===== config.mk =====
export PLATFORM = ihp-sg13g2
export DESIGN_NAME = spi_master_tx_flat
export DESIGN_NICKNAME = d
export VERILOG_FILES = /design/src/rtl/spi_master_tx_if.sv /design/src/rtl/spi_master_tx.sv /design/src/flat_wrapper.sv
export SDC_FILE = /design/constraint.sdc
export NUM_CORES = 1
export LEC_CHECK = 0
export BUFFER_PORTS_ARGS = -buffer_cell sg13g2_buf_2
export CORE_MARGIN = 22
export CORE_UTILIZATION = 38
export CTS_CLUSTER_SIZE = 5
export DETAILED_ROUTE_END_ITERATION = 8
export PLACE_DENSITY_LB_ADDON = 0.3
export SYNTH_ARGS = -nofsm -noshare
export SYNTH_HDL_FRONTEND = slang
export SYNTH_SLANG_ARGS = --single-unit
export TNS_END_PERCENT = 1

===== constraint.sdc =====
create_clock -name clk -period 2.3 [get_ports clk]
set_clock_uncertainty 0.15 [all_clocks]
set_input_delay 0.345 -clock clk [delete_from_list [all_inputs] [get_ports clk]]
set_output_delay 0.345 -clock clk [all_outputs]
set_load 0.02 [all_outputs]

===== src/rtl/spi_master_tx_if.sv =====
// ---------------------------------------------------------------------------
// spi_master_tx_if
// Bundles the request side (start/data) and the serial/status side
// (mosi/sclk/cs_n/busy/done) of the SPI transmit master.
//   master modport : the SPI transmitter itself (takes start/data, drives
//                    the serial lines and status)
//   slave modport  : the requester / downstream observer
// ---------------------------------------------------------------------------
`timescale 1ns/1ps
interface spi_master_tx_if #(
  parameter int WIDTH = 4
);
  logic             start;
  logic [WIDTH-1:0] data;
  logic             mosi;
  logic             sclk;
  logic             cs_n;
  logic             busy;
  logic             done;

  modport master (
    input  start,
    input  data,
    output mosi,
    output sclk,
    output cs_n,
    output busy,
    output done
  );

  modport slave (
    output start,
    output data,
    input  mosi,
    input  sclk,
    input  cs_n,
    input  busy,
    input  done
  );
endinterface


===== src/rtl/spi_master_tx.sv =====
// ---------------------------------------------------------------------------
// spi_master_tx
// Mode-0 style SPI transmit-only master. A word is latched on an accepted
// start and shifted out MSB first: one SETUP half-period with sclk low,
// then WIDTH sclk high phases separated by low phases, where the final low
// phase is the HOLD phase (mosi=0, cs_n still low). done pulses for one
// cycle as cs_n returns high. All outputs are registered.
//
// Ports
//   clk    : system clock, rising edge
//   rst_n  : asynchronous active-low reset (deassertion synchronized outside)
//   bus    : spi_master_tx_if.master
//            start (in)  transfer request, only looked at in IDLE
//            data  (in)  word to send, latched on acceptance
//            mosi  (out) serial data, MSB first
//            sclk  (out) serial clock, CLK_DIV clk cycles per half-period
//            cs_n  (out) active-low frame enable
//            busy  (out) high from acceptance until done
//            done  (out) one-cycle end-of-frame pulse
// ---------------------------------------------------------------------------
`timescale 1ns/1ps
module spi_master_tx #(
  parameter int WIDTH   = 4,
  parameter int CLK_DIV = 4
) (
  input  logic            clk,
  input  logic            rst_n,
  spi_master_tx_if.master bus
);

  typedef enum logic [2:0] {
    IDLE     = 3'd0,
    SETUP    = 3'd1,
    SHIFT_HI = 3'd2,
    SHIFT_LO = 3'd3,
    HOLD     = 3'd4
  } state_t;

  localparam logic [7:0] RELOAD   = 8'(CLK_DIV - 1);
  localparam logic [4:0] LAST_BIT = 5'(WIDTH - 1);

  state_t           state_q, state_d;
  logic [7:0]       cnt_q, cnt_d;     // half-period down-counter
  logic [4:0]       bit_q, bit_d;     // sclk rises still to come after the current one
  logic [WIDTH-1:0] sr_q, sr_d;       // shift register, MSB drives mosi
  logic             sclk_q, sclk_d;
  logic             mosi_q, mosi_d;
  logic             cs_n_q, cs_n_d;
  logic             busy_q, busy_d;
  logic             done_q, done_d;

  logic             expire;
  assign expire = (cnt_q == 8'd0);

  // State and registered outputs
  always_ff @(posedge clk or negedge rst_n) begin
    if (!rst_n) begin
      state_q <= IDLE;
      cnt_q   <= 8'd0;
      bit_q   <= 5'd0;
      sr_q    <= '0;
      sclk_q  <= 1'b0;
      mosi_q  <= 1'b0;
      cs_n_q  <= 1'b1;
      busy_q  <= 1'b0;
      done_q  <= 1'b0;
    end else begin
      state_q <= state_d;
      cnt_q   <= cnt_d;
      bit_q   <= bit_d;
      sr_q    <= sr_d;
      sclk_q  <= sclk_d;
      mosi_q  <= mosi_d;
      cs_n_q  <= cs_n_d;
      busy_q  <= busy_d;
      done_q  <= done_d;
    end
  end

  // Next state, counters and shift register
  always_comb begin
    state_d = state_q;
    cnt_d   = cnt_q;
    bit_d   = bit_q;
    sr_d    = sr_q;
    unique case (state_q)
      IDLE: begin
        if (bus.start) begin
          state_d = SETUP;
          cnt_d   = RELOAD;
          bit_d   = LAST_BIT;
          sr_d    = bus.data;
        end
      end
      SETUP: begin
        if (expire) begin
          state_d = SHIFT_HI;
          cnt_d   = RELOAD;
        end else begin
          cnt_d = cnt_q - 8'd1;
        end
      end
      SHIFT_HI: begin
        if (expire) begin
          cnt_d = RELOAD;
          if (bit_q == 5'd0) begin
            // Last rise issued: the trailing low phase is HOLD with mosi parked low.
            state_d = HOLD;
            sr_d    = '0;
          end else begin
            state_d = SHIFT_LO;
            sr_d    = sr_q << 1;
            bit_d   = bit_q - 5'd1;
          end
        end else begin
          cnt_d = cnt_q - 8'd1;
        end
      end
      SHIFT_LO: begin
        if (expire) begin
          state_d = SHIFT_HI;
          cnt_d   = RELOAD;
        end else begin
          cnt_d = cnt_q - 8'd1;
        end
      end
      HOLD: begin
        if (expire) begin
          state_d = IDLE;
          cnt_d   = 8'd0;
        end else begin
          cnt_d = cnt_q - 8'd1;
        end
      end
      default: begin
        state_d = IDLE;
        cnt_d   = 8'd0;
        bit_d   = 5'd0;
        sr_d    = '0;
      end
    endcase
  end

  // Output values for the next cycle, derived from the next state so the
  // registered outputs line up with the state they belong to.
  always_comb begin
    sclk_d = (state_d == SHIFT_HI);
    cs_n_d = (state_d == IDLE);
    busy_d = (state_d != IDLE);
    done_d = (state_q == HOLD) && (state_d == IDLE);
    mosi_d = (state_d == IDLE) ? 1'b0 : sr_d[WIDTH-1];
  end

  assign bus.sclk = sclk_q;
  assign bus.mosi = mosi_q;
  assign bus.cs_n = cs_n_q;
  assign bus.busy = busy_q;
  assign bus.done = done_q;

endmodule


===== src/flat_wrapper.sv =====
// flat-port wrapper written by rule: the top's interface ports become plain ports
module spi_master_tx_flat 
#(
  parameter int WIDTH   = 4,
  parameter int CLK_DIV = 4
)
  (clk, rst_n, bus_start, bus_data, bus_mosi, bus_sclk, bus_cs_n, bus_busy, bus_done);
  spi_master_tx_if #(.WIDTH(WIDTH)) bus_i ();
  input  logic clk;
  input  logic rst_n;
  input wire logic [$bits(bus_i.start)-1:0] bus_start;
  input wire logic [$bits(bus_i.data)-1:0] bus_data;
  output wire logic [$bits(bus_i.mosi)-1:0] bus_mosi;
  output wire logic [$bits(bus_i.sclk)-1:0] bus_sclk;
  output wire logic [$bits(bus_i.cs_n)-1:0] bus_cs_n;
  output wire logic [$bits(bus_i.busy)-1:0] bus_busy;
  output wire logic [$bits(bus_i.done)-1:0] bus_done;
  assign bus_i.start = bus_start;
  assign bus_i.data = bus_data;
  assign bus_mosi = bus_i.mosi;
  assign bus_sclk = bus_i.sclk;
  assign bus_cs_n = bus_i.cs_n;
  assign bus_busy = bus_i.busy;
  assign bus_done = bus_i.done;
  spi_master_tx #(.WIDTH(WIDTH), .CLK_DIV(CLK_DIV)) u_core (.clk(clk), .rst_n(rst_n), .bus(bus_i));
endmodule

Word level (Yosys, flattened, before mapping)
Cells that the tools add are included.
{"block": "totals", "output_inout_bits": 5, "regBits": 25, "input_bits": 7, "word_cells": 51}
{"block": "op_classes", "bitwise_logic": 1, "muxes": 19, "add_sub_neg": 2, "eq_ne": 8, "n_reduce_logical": 11}
{"op": "8-bit two-way mux", "n": 3}
{"op": "8-bit one-hot mux with 3 select lines", "n": 1}
{"op": "3-bit two-way mux", "n": 5}
{"op": "5-bit two-way mux", "n": 3}
{"op": "5-bit one-hot mux with 3 select lines", "n": 1}
{"op": "4-bit two-way mux", "n": 3}
{"op": "3-bit one-hot mux with 4 select lines", "n": 1}
{"op": "4-bit one-hot mux with 3 select lines", "n": 1}
{"op": "3-bit by 2-bit equality test with 1-bit output (second input constant)", "n": 3}
{"op": "8-bit logical NOT", "n": 1}
{"op": "8-bit by 1-bit subtractor with 8-bit output (second input constant)", "n": 1}
{"op": "3-bit logical NOT", "n": 2}
{"op": "3-bit OR reduction", "n": 2}
{"op": "5-bit logical NOT", "n": 1}
{"op": "5-bit by 1-bit subtractor with 5-bit output (second input constant)", "n": 1}
{"op": "2-bit inequality test (second input constant)", "n": 2}
{"op": "4-bit AND reduction", "n": 1}
{"op": "3-bit by 1-bit equality test with 1-bit output (second input constant)", "n": 1}
{"op": "3-bit equality test (second input constant)", "n": 1}
{"op": "3-bit AND reduction", "n": 1}
{"op": "3-bit nonzero test", "n": 1}
{"op": "2-bit by 1-bit inequality test with 1-bit output (second input constant)", "n": 1}
{"op": "2-bit OR reduction", "n": 1}
{"op": "1-bit logical AND", "n": 1}
{"op": "other kinds (2)", "n": 2}

Depth between registers and ports, before layout
Gate-level depths: netlist of the first run.
{"block": "logic_depth", "word_depth": 6, "ltp_mapped": 8, "depth_no_buf": 5}

Least setup slack after synthesis of the first run
No wires, ideal clock.
{"block": "synth_timing", "path_type": "register to register", "start": "register u_core.cnt_q[0]", "end": "register u_core.bit_q[2]", "required_time_ns": 2.031, "n_path_buf": 3, "period_less_slack_ns": 1.407, "stages_incl_launch_ff": 9, "setup_slack_ns": 0.893, "t_arrival_ns": 1.138, "cell_sequence": "dfrbpq_1 -> or4_1 -> buf_4 -> or2_1 -> buf_4 -> a221oi_1 -> buf_4 -> nand2_2 -> a21o_1"}
{"block": "synth_via", "elab_chain_cells": 3}
{"item": "from (decl)", "line_no": "spi_master_tx.sv:43", "text": "logic [7:0] cnt_q, cnt_d;"}
{"item": "from (signal assigned)", "line_no": "spi_master_tx.sv:69", "text": "cnt_q <= cnt_d;"}
{"item": "8-bit logical NOT", "line_no": "spi_master_tx.sv:53", "text": "assign expire = (cnt_q == 8'd0);"}
{"item": "2-bit by 1-bit inequality test with 1-bit output (no line)"}
{"item": "4-bit AND reduction (no line)"}
{"item": "to (signal assigned)", "line_no": "spi_master_tx.sv:70", "text": "bit_q <= bit_d;"}
{"item": "to (decl)", "line_no": "spi_master_tx.sv:44", "text": "logic [4:0] bit_q, bit_d;"}
No other way between the ends.
A chain may end at the register's enable or synchronous reset.

Worst setup path in the final report of the first run
{"block": "layout_timing", "start": "register u_core.cnt_q[0]", "end": "register u_core.bit_q[3]"}
The elaborated chain is that of the path after synthesis.

==> results of run 1 <==
==> cells in the final DEF (no fill, tap or decap) <==
master	n
nand2b_1	6
o21ai_1	13
and3_1	1
dfrbpq_1	25
buf_1	9
a221oi_1	2
a21o_1	3
and2_1	4
buf_2	11
nor4_1	1
nand2_2	1
nor2b_1	10
inv_1	9
buf_4	5
xnor2_1	3
nor4_2	2
or2_1	4
nor3_1	5
nand3b_1	1
mux2_1	1
or4_1	3
a21oi_1	14
nand3_1	3
or3_1	1
nand2_1	9
nor2_1	11
a22oi_1	3
==> stage by stage <==
stage | power (uW) | hold slack (ns) | instances | area (um^2)
5_1_grt | 1570 | 0.151 | 160 | 2500
3_5_place_dp | 1310 | 0.123 | 152 | 2410
4_1_cts | 1490 | 0.137 | 160 | 2500
2_1_floorplan | 1210 | 0.104 | 140 | 2330
3_3_place_gp | 1290 | 0.117 | 152 | 2410
6_report | 1480 | 0.134 | 160 | 2500
==> logic make-up after synthesis <==
family,Yosys count,synth area share (%)
and+or+nand+nor,62,25.0
AOI/OAI and AO/OA,35,14.8
DFF,25,52.7
buffers and inverters,14,4.84
xor gates and xnor gates,3,1.87
muxes,1,0.780
==> worst max path at each step <==
stage                          startpoint         endpoint  slack (ns)  depth (start not counted)
final                     u_core.cnt_q[0]  u_core.bit_q[3]        0.73                          6
after global routing      u_core.cnt_q[0]  u_core.bit_q[3]        0.62                          6
after CTS                 u_core.cnt_q[0]  u_core.bit_q[3]        0.72                          6
after detailed placement  u_core.cnt_q[0]  u_core.bit_q[3]        0.73                          6
after global placement    u_core.cnt_q[0]  u_core.bit_q[3]        0.78                          6
after floorplan           u_core.cnt_q[0]  u_core.bit_q[2]        0.89                          8
==> power breakdown <==
| group | switching, uW | internal (uW) | total, uW |
|---|---|---|---|
| clock | 91.7 | 84.2 | 176 |
| combinational | 260 | 191 | 452 |
| sequential | 66.8 | 781 | 848 |
| total | 419 | 1060 | 1480 |
==> cell type report <==
class / instances / area, um^2
clock buffers: 5 / 72.6
clock inverters: 3 / 16.3
fillers: 366 / 3380
inverters: 6 / 32.7
multi-input cells: 101 / 989
flip-flops and latches: 25 / 1220
repair buffers: 20 / 165
==> flip-flops by register name (all words and copies together) (netlist names) <==
name	flops
u_core.cnt_q	8
u_core.state_q	3
u_core.bus.busy	1
u_core.bus.sclk	1
u_core.bit_q	5
u_core.bus.done	1
u_core.bus.mosi	1
u_core.sr_q	4
u_core.bus.cs_n	1
==> per-layer routing <==
layer	global-route usage [%]	up-vias	share of wire (%)
Metal1	-	539	-
Metal2	10.3	479	51
Metal3	5.96	16	46
Metal4	0	2	2.5
Metal5	0	-	0.053
==> results by group, run 1 <==
Outcome
  – Status: finished clean

STA
  – Fmax: about 0.64 GHz
  – Max-fanout violation count: 0
  – Setup Viol. Count Final: 0
  – Slew @ Worst Pin: around 0.38 ns
  – Min Tclk post-route: between 1.5 and 2 ns
  – Final Hold Violating Endpoints: 0
  – Post-layout worst setup margin: between 0.7 and 0.8 ns
  – Slew HR: 85.0%
  – Setup_tns: 0 ns
  – Period utilisation layout: between 60% and 70%
  – Final Slew Violations: 0
  – Unrepaired setup endpoints after global routing: no

Synthesis
  – Cell Area, Synth: 0.00233 mm^2
  – Synth cell count leaders: dfrbpq_1, a21oi_1, o21ai_1, nor2_1, nor2b_1
  – Seq/Total Area, Yosys: about 53%
  – Commonest register cell after synthesis: dfrbpq_1
  – Post-Syn Instances: 140
  – Synthesized Nets: between 100 and 150
  – Distinct cell type count of the synthesized netlist: 26
  – Syn_area_per_cell: approximately 17 um^2
  – Yosys warns: 1
  – Count leader, synth: dfrbpq_1
  – Flops & latches, synth: 25
  – Ranking of synthesized cells by area: dfrbpq_1, a21oi_1, o21ai_1
  – Synth top area share: a little over half
  – Area leader, netlist: dfrbpq_1

Worst setup path
  – Top delay family on crit path: simple AND/OR/NAND/NOR gates
  – Critical R2R Capture: u_core.bit_q[3]
  – FF-to-FF path depth: 6
  – Critical Path Source Type: flop
  – Critical Path AT: around 1.5 ns
  – RR Startpoint: u_core.cnt_q[0]
  – Data required time of the worst path: 2.23 ns
  – Slowest stage cell, crit path: or4_1
  – Critical path class: reg2reg
  – Cells along the critical path: or4_1 > or2_1 > a221oi_1 > buf_1 > a21oi_1 > nand2b_1
  – Max FO, Critical Path: 8
  – Reg2reg setup slack: 0.73 ns
  – Crit path largest cell delay: roughly 0.30 ns
  – Kind of end point of the critical path: flop
  – Buf+Inv Stages, Crit Path: 1

Min path
  – Cell count of the worst hold path: 1
  – Hold path start: u_core.cnt_q[7]
  – Hold endpoint: u_core.cnt_q[7]
  – Hold Crit Class: reg2reg

Routing
  – Routed WL per cell: 23.6 um
  – Metal3 WL post-DR: 1750 um
  – Via-to-Cell Ratio: between 6 and 7
  – DR DRC count: 0
  – First-pass DRT Iterations: 4
  – Antenna Violating Nets Remaining: 0
  – Via count: approximately 1000
  – Initial DRC count: 52
  – Metal4 Wirelength: around 95 um
  – Routed wire length: between 3000 and 4000 um
  – Post-route Metal2 wirelength: approximately 1900 um

CTS
  – CTS clk-pin slew, worst paths: approximately 0.05 ns
  – Clock tree buffer depth: 2
  – Clock Latency Late Sink: ~0.19 ns
  – CTS tree: built
  – Clock Tree Root: buf_4
  – Num CTS Buffers: 5
  – Post-CTS Setup Inserts: 0
  – Cts-stage hold buffer count: 0
  – CTS Sinks: 25
  – Post_cts resized: 0
  – H-tree levels: 2

Job
  – Maximum Capacitance Violations: 0

Floorplanning
  – Num ports: 12
  – Die footprint: 0.0149 mm^2
  – Die H: approximately 120 um
  – Initial Util: 39.6%
  – Die width: roughly 120 um
  – Tapcell count: 0
  – Core region area: about 0.0059 mm^2
  – Row cnt: 20

Global route
  – Grt total ovfl: 0
  – Total Routing Usage GR: under 10%
  – First-pass GRT wire length: ~6300 um
  – Largest net degree at the start of global routing: 9
  – Initial antenna violation count: 0
  – Vias in the first global route: around 1000

Finish
  – Ant diodes: 0
  – Final net count: 166
  – Share of cells above drive strength 1: 11.9%
  – Area Growth Syn to Fin: 7.49%
  – Final core utilization: ~43%

Placed design
  – Gp weighted congestion: roughly 0.49
  – Post-DP HPWL: between 2000 and 3000 um
  – Worst slack, placed: between 0.7 and 0.8 ns
  – Port Buffers: 11

Power
  – Power Density: between 500 and 600 mW/mm^2
  – Max rail drop VDD: about 0.0039 V
  – Leakage: 0.221 uW
Note: power is estimated with default switching activity, not from simulation.
==> run 2: changes to the inputs <==
- clock period: 2.3 -> 1.3 ns (I/O delays scaled with it)
==> results by group, run 2 (synthesis gave the netlist of run 1 again) <==
Outcome
  – Violated checks: negative setup slack
  – Status: finished, violations left

Global route
  – First-pass GRT wire length: 6460 um
  – Total Routing Usage GR: under 10%
  – Grt total ovfl: 0
  – Vias in the first global route: 1108
  – Initial antenna violation count: 0
  – Largest net degree at the start of global routing: 9

Power
  – Sequential share of power: 53.8%
  – Net Sw Frac: ~28%
  – Power Internal: between 1500 and 2000 uW
  – Comb pwr share: between 30% and 40%
  – Leakage: 0.209 uW
  – Part of the power in the clock network: 11.6%
  – Total Power: 2750 uW
  – Switch Pwr: a little under 800 uW
  – Power Density: 1010 mW/mm^2
  – Max rail drop VDD: around 0.0067 V

Finish
  – Final net count: 190
  – Reg with most FFs: u_core.cnt_q
  – Most frequent cells in the layout: buf_1, dfrbpq_1, buf_2
  – Fillers: 357
  – Area Growth Syn to Fin: 16.5%
  – Ant diodes: 0
  – Largest regs: u_core.cnt_q x8, u_core.bit_q x5, u_core.sr_q x4
  – Most common cell after layout, fill and taps aside: buf_1
  – Max reg flops: 8
  – Share of cells above drive strength 1: between 10% and 20%
  – Final core utilization: 46.1%
  – Footprint of the multi-input gates: 0.00101 mm^2
  – FF+latch area: roughly 0.0012 mm^2

CTS
  – CTS clk-pin slew, worst paths: 0.05 ns
  – CTS tree: built
  – Clock Tree Root: buf_4
  – Num CTS Buffers: 5
  – Clock Latency Late Sink: around 0.20 ns
  – H-tree levels: 2
  – Clock tree buffer depth: 2
  – Cts-stage hold buffer count: 0
  – CTS Sinks: 25

STA
  – Slew @ Worst Pin: 0.233 ns
  – Min Tclk post-route: 1.32 ns
  – Final Slew Violations: 0
  – Unrepaired setup endpoints after global routing: yes
  – Period utilisation layout: 101%
  – Final Hold Violating Endpoints: 0
  – Setup_tns: -0.0383 ns
  – Setup Viol. Count Final: 7
  – Slew HR: about nine tenths
  – Post-layout worst setup margin: -0.0187 ns
  – Max-fanout violation count: 0
  – Fmax: ~0.76 GHz

Placed design
  – Port Buffers: 11
  – Worst slack, placed: -0.0278 ns
  – Post-DP HPWL: 3030 um
  – Gp weighted congestion: roughly 0.47

Routing
  – Routed wire length: about 3900 um
  – Initial DRC count: 54
  – Via count: approximately 1000
  – Metal4 Wirelength: 77 um
  – Antenna Violating Nets Remaining: 0
  – Metal3 WL post-DR: between 1500 and 2000 um
  – First-pass DRT Iterations: 4
  – Via-to-Cell Ratio: about 5.7
  – DR DRC count: 0
  – Post-route Metal2 wirelength: 2080 um
  – Routed WL per cell: around 21 um

Floorplanning
  – Tapcell count: 0
  – Initial Util: 39.6%
  – Core region area: between 0.005 and 0.006 mm^2
  – Die footprint: around 0.015 mm^2
  – Die width: about 120 um
  – Row cnt: 20
  – Num ports: 12
  – Die H: 122 um

Worst setup path
  – Critical Path Source Type: flop
  – RR Startpoint: u_core.cnt_q[3]
  – Critical path class: reg2reg
  – Data required time of the worst path: between 1 and 1.5 ns
  – Max FO, Critical Path: 5
  – Critical R2R Capture: u_core.bus.mosi
  – Critical Path AT: between 1 and 1.5 ns
  – Critical path launch point: u_core.cnt_q[3]
  – FF-to-FF path depth: 6
  – Reg2reg setup slack: -0.02 ns
  – Kind of end point of the critical path: flop

Job
  – Maximum Capacitance Violations: 0

Min path
  – Hold path start: bus_data[0]
  – Hold endpoint: u_core.sr_q[0]
  – Hold Crit Class: in2reg
  – Cell count of the worst hold path: 3
-- run 2: timing repair --
item                                    CTS  global route
pin swaps                                 2             0
setup buffers                             2             0
resized for setup                         1             4
endpoints found under the setup margin    7            14
-- run 2: area by class of cell --
type | instances | area share (%)
timing repair buffer | 44 | 13.0
sequential | 25 | 45.3
multi-input combinational | 101 | 37.2
clock inverter | 3 | 0.603
clock buffer | 5 | 2.68
inverter | 6 | 1.21
-- run 2: power groups by stage --
stage | clock network, uW | registers [uW] | logic, uW
2_1_floorplan | 0 | 1500 | 665
3_3_place_gp | 0 | 1490 | 915
3_5_place_dp | 0 | 1490 | 930
4_1_cts | 334 | 1480 | 946
5_1_grt | 360 | 1500 | 1070
6_report | 319 | 1480 | 949
-- run 2: worst max-delay path by stage --
stage                                 end  slack, ns  cells past startpoint
after floorplan           u_core.bit_q[2]      -0.10                      8
after global placement    u_core.bit_q[2]     -0.001                      6
after detailed placement  u_core.bus.mosi      -0.03                      6
after CTS                 u_core.bus.mosi      -0.01                      6
after global routing      u_core.bus.mosi      -0.08                      6
final                     u_core.bus.mosi      -0.02                      6
-- run 2: critical path, stage by stage (launching register included) --
cell,delay [ns]
dfrbpq_1,0.18
or4_1,0.23
or2_1,0.13
a221oi_1,0.20
buf_2,0.15
nand2b_1,0.09
a221oi_1,0.07
-- run 2: per-layer routing --
metal / global-route usage [%] / part of all wire [%] / vias up
Metal1: - / - / 589
Metal2: 10.9 / 54 / 446
Metal3: 6.16 / 44 / 11
Metal4: 0 / 2.0 / 0
Metal5: 0 / 0 / -
-- run 2: stage by stage --
stage,std cells,instance area [um^2],hold slack [ns]
finish,184,2710,0.0129
global route,184,2710,0.0139
CTS,184,2690,0.00521
detailed placement,174,2580,0.135
global placement,174,2580,0.119
floorplan,140,2350,0.104
==> run 3: changes to the inputs <==
- CTS_BUF_LIST: not set -> sg13g2_buf_16
- PLACE_DENSITY: not set -> 0.65
- PLACE_DENSITY_LB_ADDON: 0.3 -> not set
- TNS_END_PERCENT: 1 -> not set
==> results by group, run 3 (synthesis gave the netlist of run 1 again) <==
Finish
  – Most frequent cells in the layout: buf_1, dfrbpq_1, buf_2
  – Share of cells above drive strength 1: 19.0%
  – Most common cell after layout, fill and taps aside: buf_1
  – Reg with most FFs: u_core.cnt_q
  – Ant diodes: 0
  – Max reg flops: 8
  – Final net count: ~200
  – Area Growth Syn to Fin: 26.5%
  – Largest regs: u_core.cnt_q x8, u_core.bit_q x5, u_core.sr_q x4
  – Final core utilization: approximately 50%

Floorplanning
  – Initial Util: 39.6%
  – Row cnt: 20
  – Die H: between 100 and 150 um
  – Tapcell count: 0
  – Num ports: 12
  – Die width: 122 um
  – Core region area: roughly 0.0059 mm^2
  – Die footprint: between 0.01 and 0.015 mm^2

CTS
  – Num CTS Buffers: 5
  – CTS Sinks: 25
  – Cts-stage hold buffer count: 0
  – CTS clk-pin slew, worst paths: ~0.020 ns
  – H-tree levels: 2
  – Clock tree buffer depth: 2
  – Clock Latency Late Sink: between 0.1 and 0.15 ns
  – CTS tree: built
  – Clock Tree Root: buf_16

STA
  – Unrepaired setup endpoints after global routing: yes
  – Final Slew Violations: 0
  – Post-layout worst setup margin: -0.0281 ns
  – Setup Viol. Count Final: 2
  – Slew @ Worst Pin: between 0.2 and 0.25 ns
  – Slew HR: between 90% and 100%
  – Fmax: 0.753 GHz
  – Final Hold Violating Endpoints: 0
  – Setup_tns: -0.0334 ns
  – Min Tclk post-route: around 1.3 ns
  – Period utilisation layout: 102%
  – Max-fanout violation count: 0

Worst setup path
  – Critical R2R Capture: u_core.bus.mosi
  – Critical path class: reg2reg
  – Data required time of the worst path: ~1.1 ns
  – Critical Path AT: roughly 1.2 ns
  – RR Startpoint: u_core.cnt_q[6]
  – Reg2reg setup slack: -0.03 ns
  – Critical path launch point: u_core.cnt_q[6]
  – Critical Path Source Type: flop
  – FF-to-FF path depth: 6
  – Max FO, Critical Path: 3
  – Kind of end point of the critical path: flop

Routing
  – Via count: 1135
  – Post-route Metal2 wirelength: between 2000 and 2500 um
  – DR DRC count: 0
  – Initial DRC count: 68
  – Routed WL per cell: between 20 and 25 um
  – First-pass DRT Iterations: 4
  – Via-to-Cell Ratio: 6.01
  – Metal3 WL post-DR: a little under 2000 um
  – Antenna Violating Nets Remaining: 0
  – Metal4 Wirelength: about 57 um
  – Routed wire length: between 4000 and 5000 um

Power
  – Leakage: between 0.15 and 0.2 uW
  – Max rail drop VDD: between 0.01 and 0.015 V
  – Power Density: 1140 mW/mm^2

Job
  – Maximum Capacitance Violations: 0

Global route
  – Vias in the first global route: 1147
  – Total Routing Usage GR: between 4 and 5%
  – Grt total ovfl: 0
  – First-pass GRT wire length: ~6600 um
  – Largest net degree at the start of global routing: 9
  – Initial antenna violation count: 0

Outcome
  – Violated checks: negative setup slack
  – Status: finished, violations left

Min path
  – Hold Crit Class: in2reg
  – Hold path start: bus_data[0]
  – Hold endpoint: u_core.sr_q[0]
  – Cell count of the worst hold path: 3

Placed design
  – Port Buffers: 11
  – Gp weighted congestion: between 0.4 and 0.5
  – Post-DP HPWL: approximately 3100 um
[run 3: cell count changes in the layout (fill, tap and decap cells not counted), sizes merged]
cell,delta
buf,+5
[run 3: where the power goes]
group | internal (uW) | switching, uW
Combinational | 488 | 564
Clock | 567 | 234
Sequential | 1390 | 93.3
Total | 2450 | 892
[run 3: area by class of cell]
class,count,area [um^2]
repair buffers,49,406
inverters,6,32.7
clock buffers,5,227
flip-flops and latches,25,1230
multi-input cells,101,1030
clock inverters,3,16.3
fillers,355,2940
[run 3: repair_timing]
action	4_1_cts	5_1_grt
setup buffers	3	5
resized for setup	3	10
gates cloned	0	0
endpoints found under the setup margin	3	16
pin swaps	5	6
[run 3: metrics by stage]
step | total power, uW | worst slack (ns) | std cells | hold WS, ns | cell area, um^2
2_1_floorplan | 2160 | -0.100 | 140 | 0.104 | 2350
3_3_place_gp | 2390 | -0.0317 | 173 | 0.122 | 2570
3_5_place_dp | 2430 | -0.0466 | 173 | 0.127 | 2570
4_1_cts | 3270 | -0.0179 | 184 | 0.0643 | 2860
5_1_grt | 3510 | -0.0741 | 189 | 0.0702 | 2940
6_report | 3340 | -0.0281 | 189 | 0.0736 | 2940
[run 3: routing by layer]
metal   vias up  part of all wire, %  GRT usage, %
Metal5        -                    0             0
Metal4        0                  1.4             0
Metal3       17                   46          6.56
Metal2      518                   53          10.5
Metal1      600                    -             -
[run 3: how the worst max path moves through the flow]
stage                      end  slack, ns
6_report       u_core.bus.mosi      -0.03
5_1_grt         u_core.sr_q[1]      -0.07
4_1_cts        u_core.bus.mosi      -0.02
3_5_place_dp   u_core.bus.mosi      -0.05
3_3_place_gp   u_core.bus.mosi      -0.03
2_1_floorplan  u_core.bit_q[2]      -0.10
[run 3: worst max-delay path: stages (launching register included)]
cell and delay, ns:
dfrbpq_2 0.19, or4_1 0.21, buf_2 0.09, nor4_2 0.14
and2_2 0.15, a22oi_1 0.10, a221oi_1 0.15
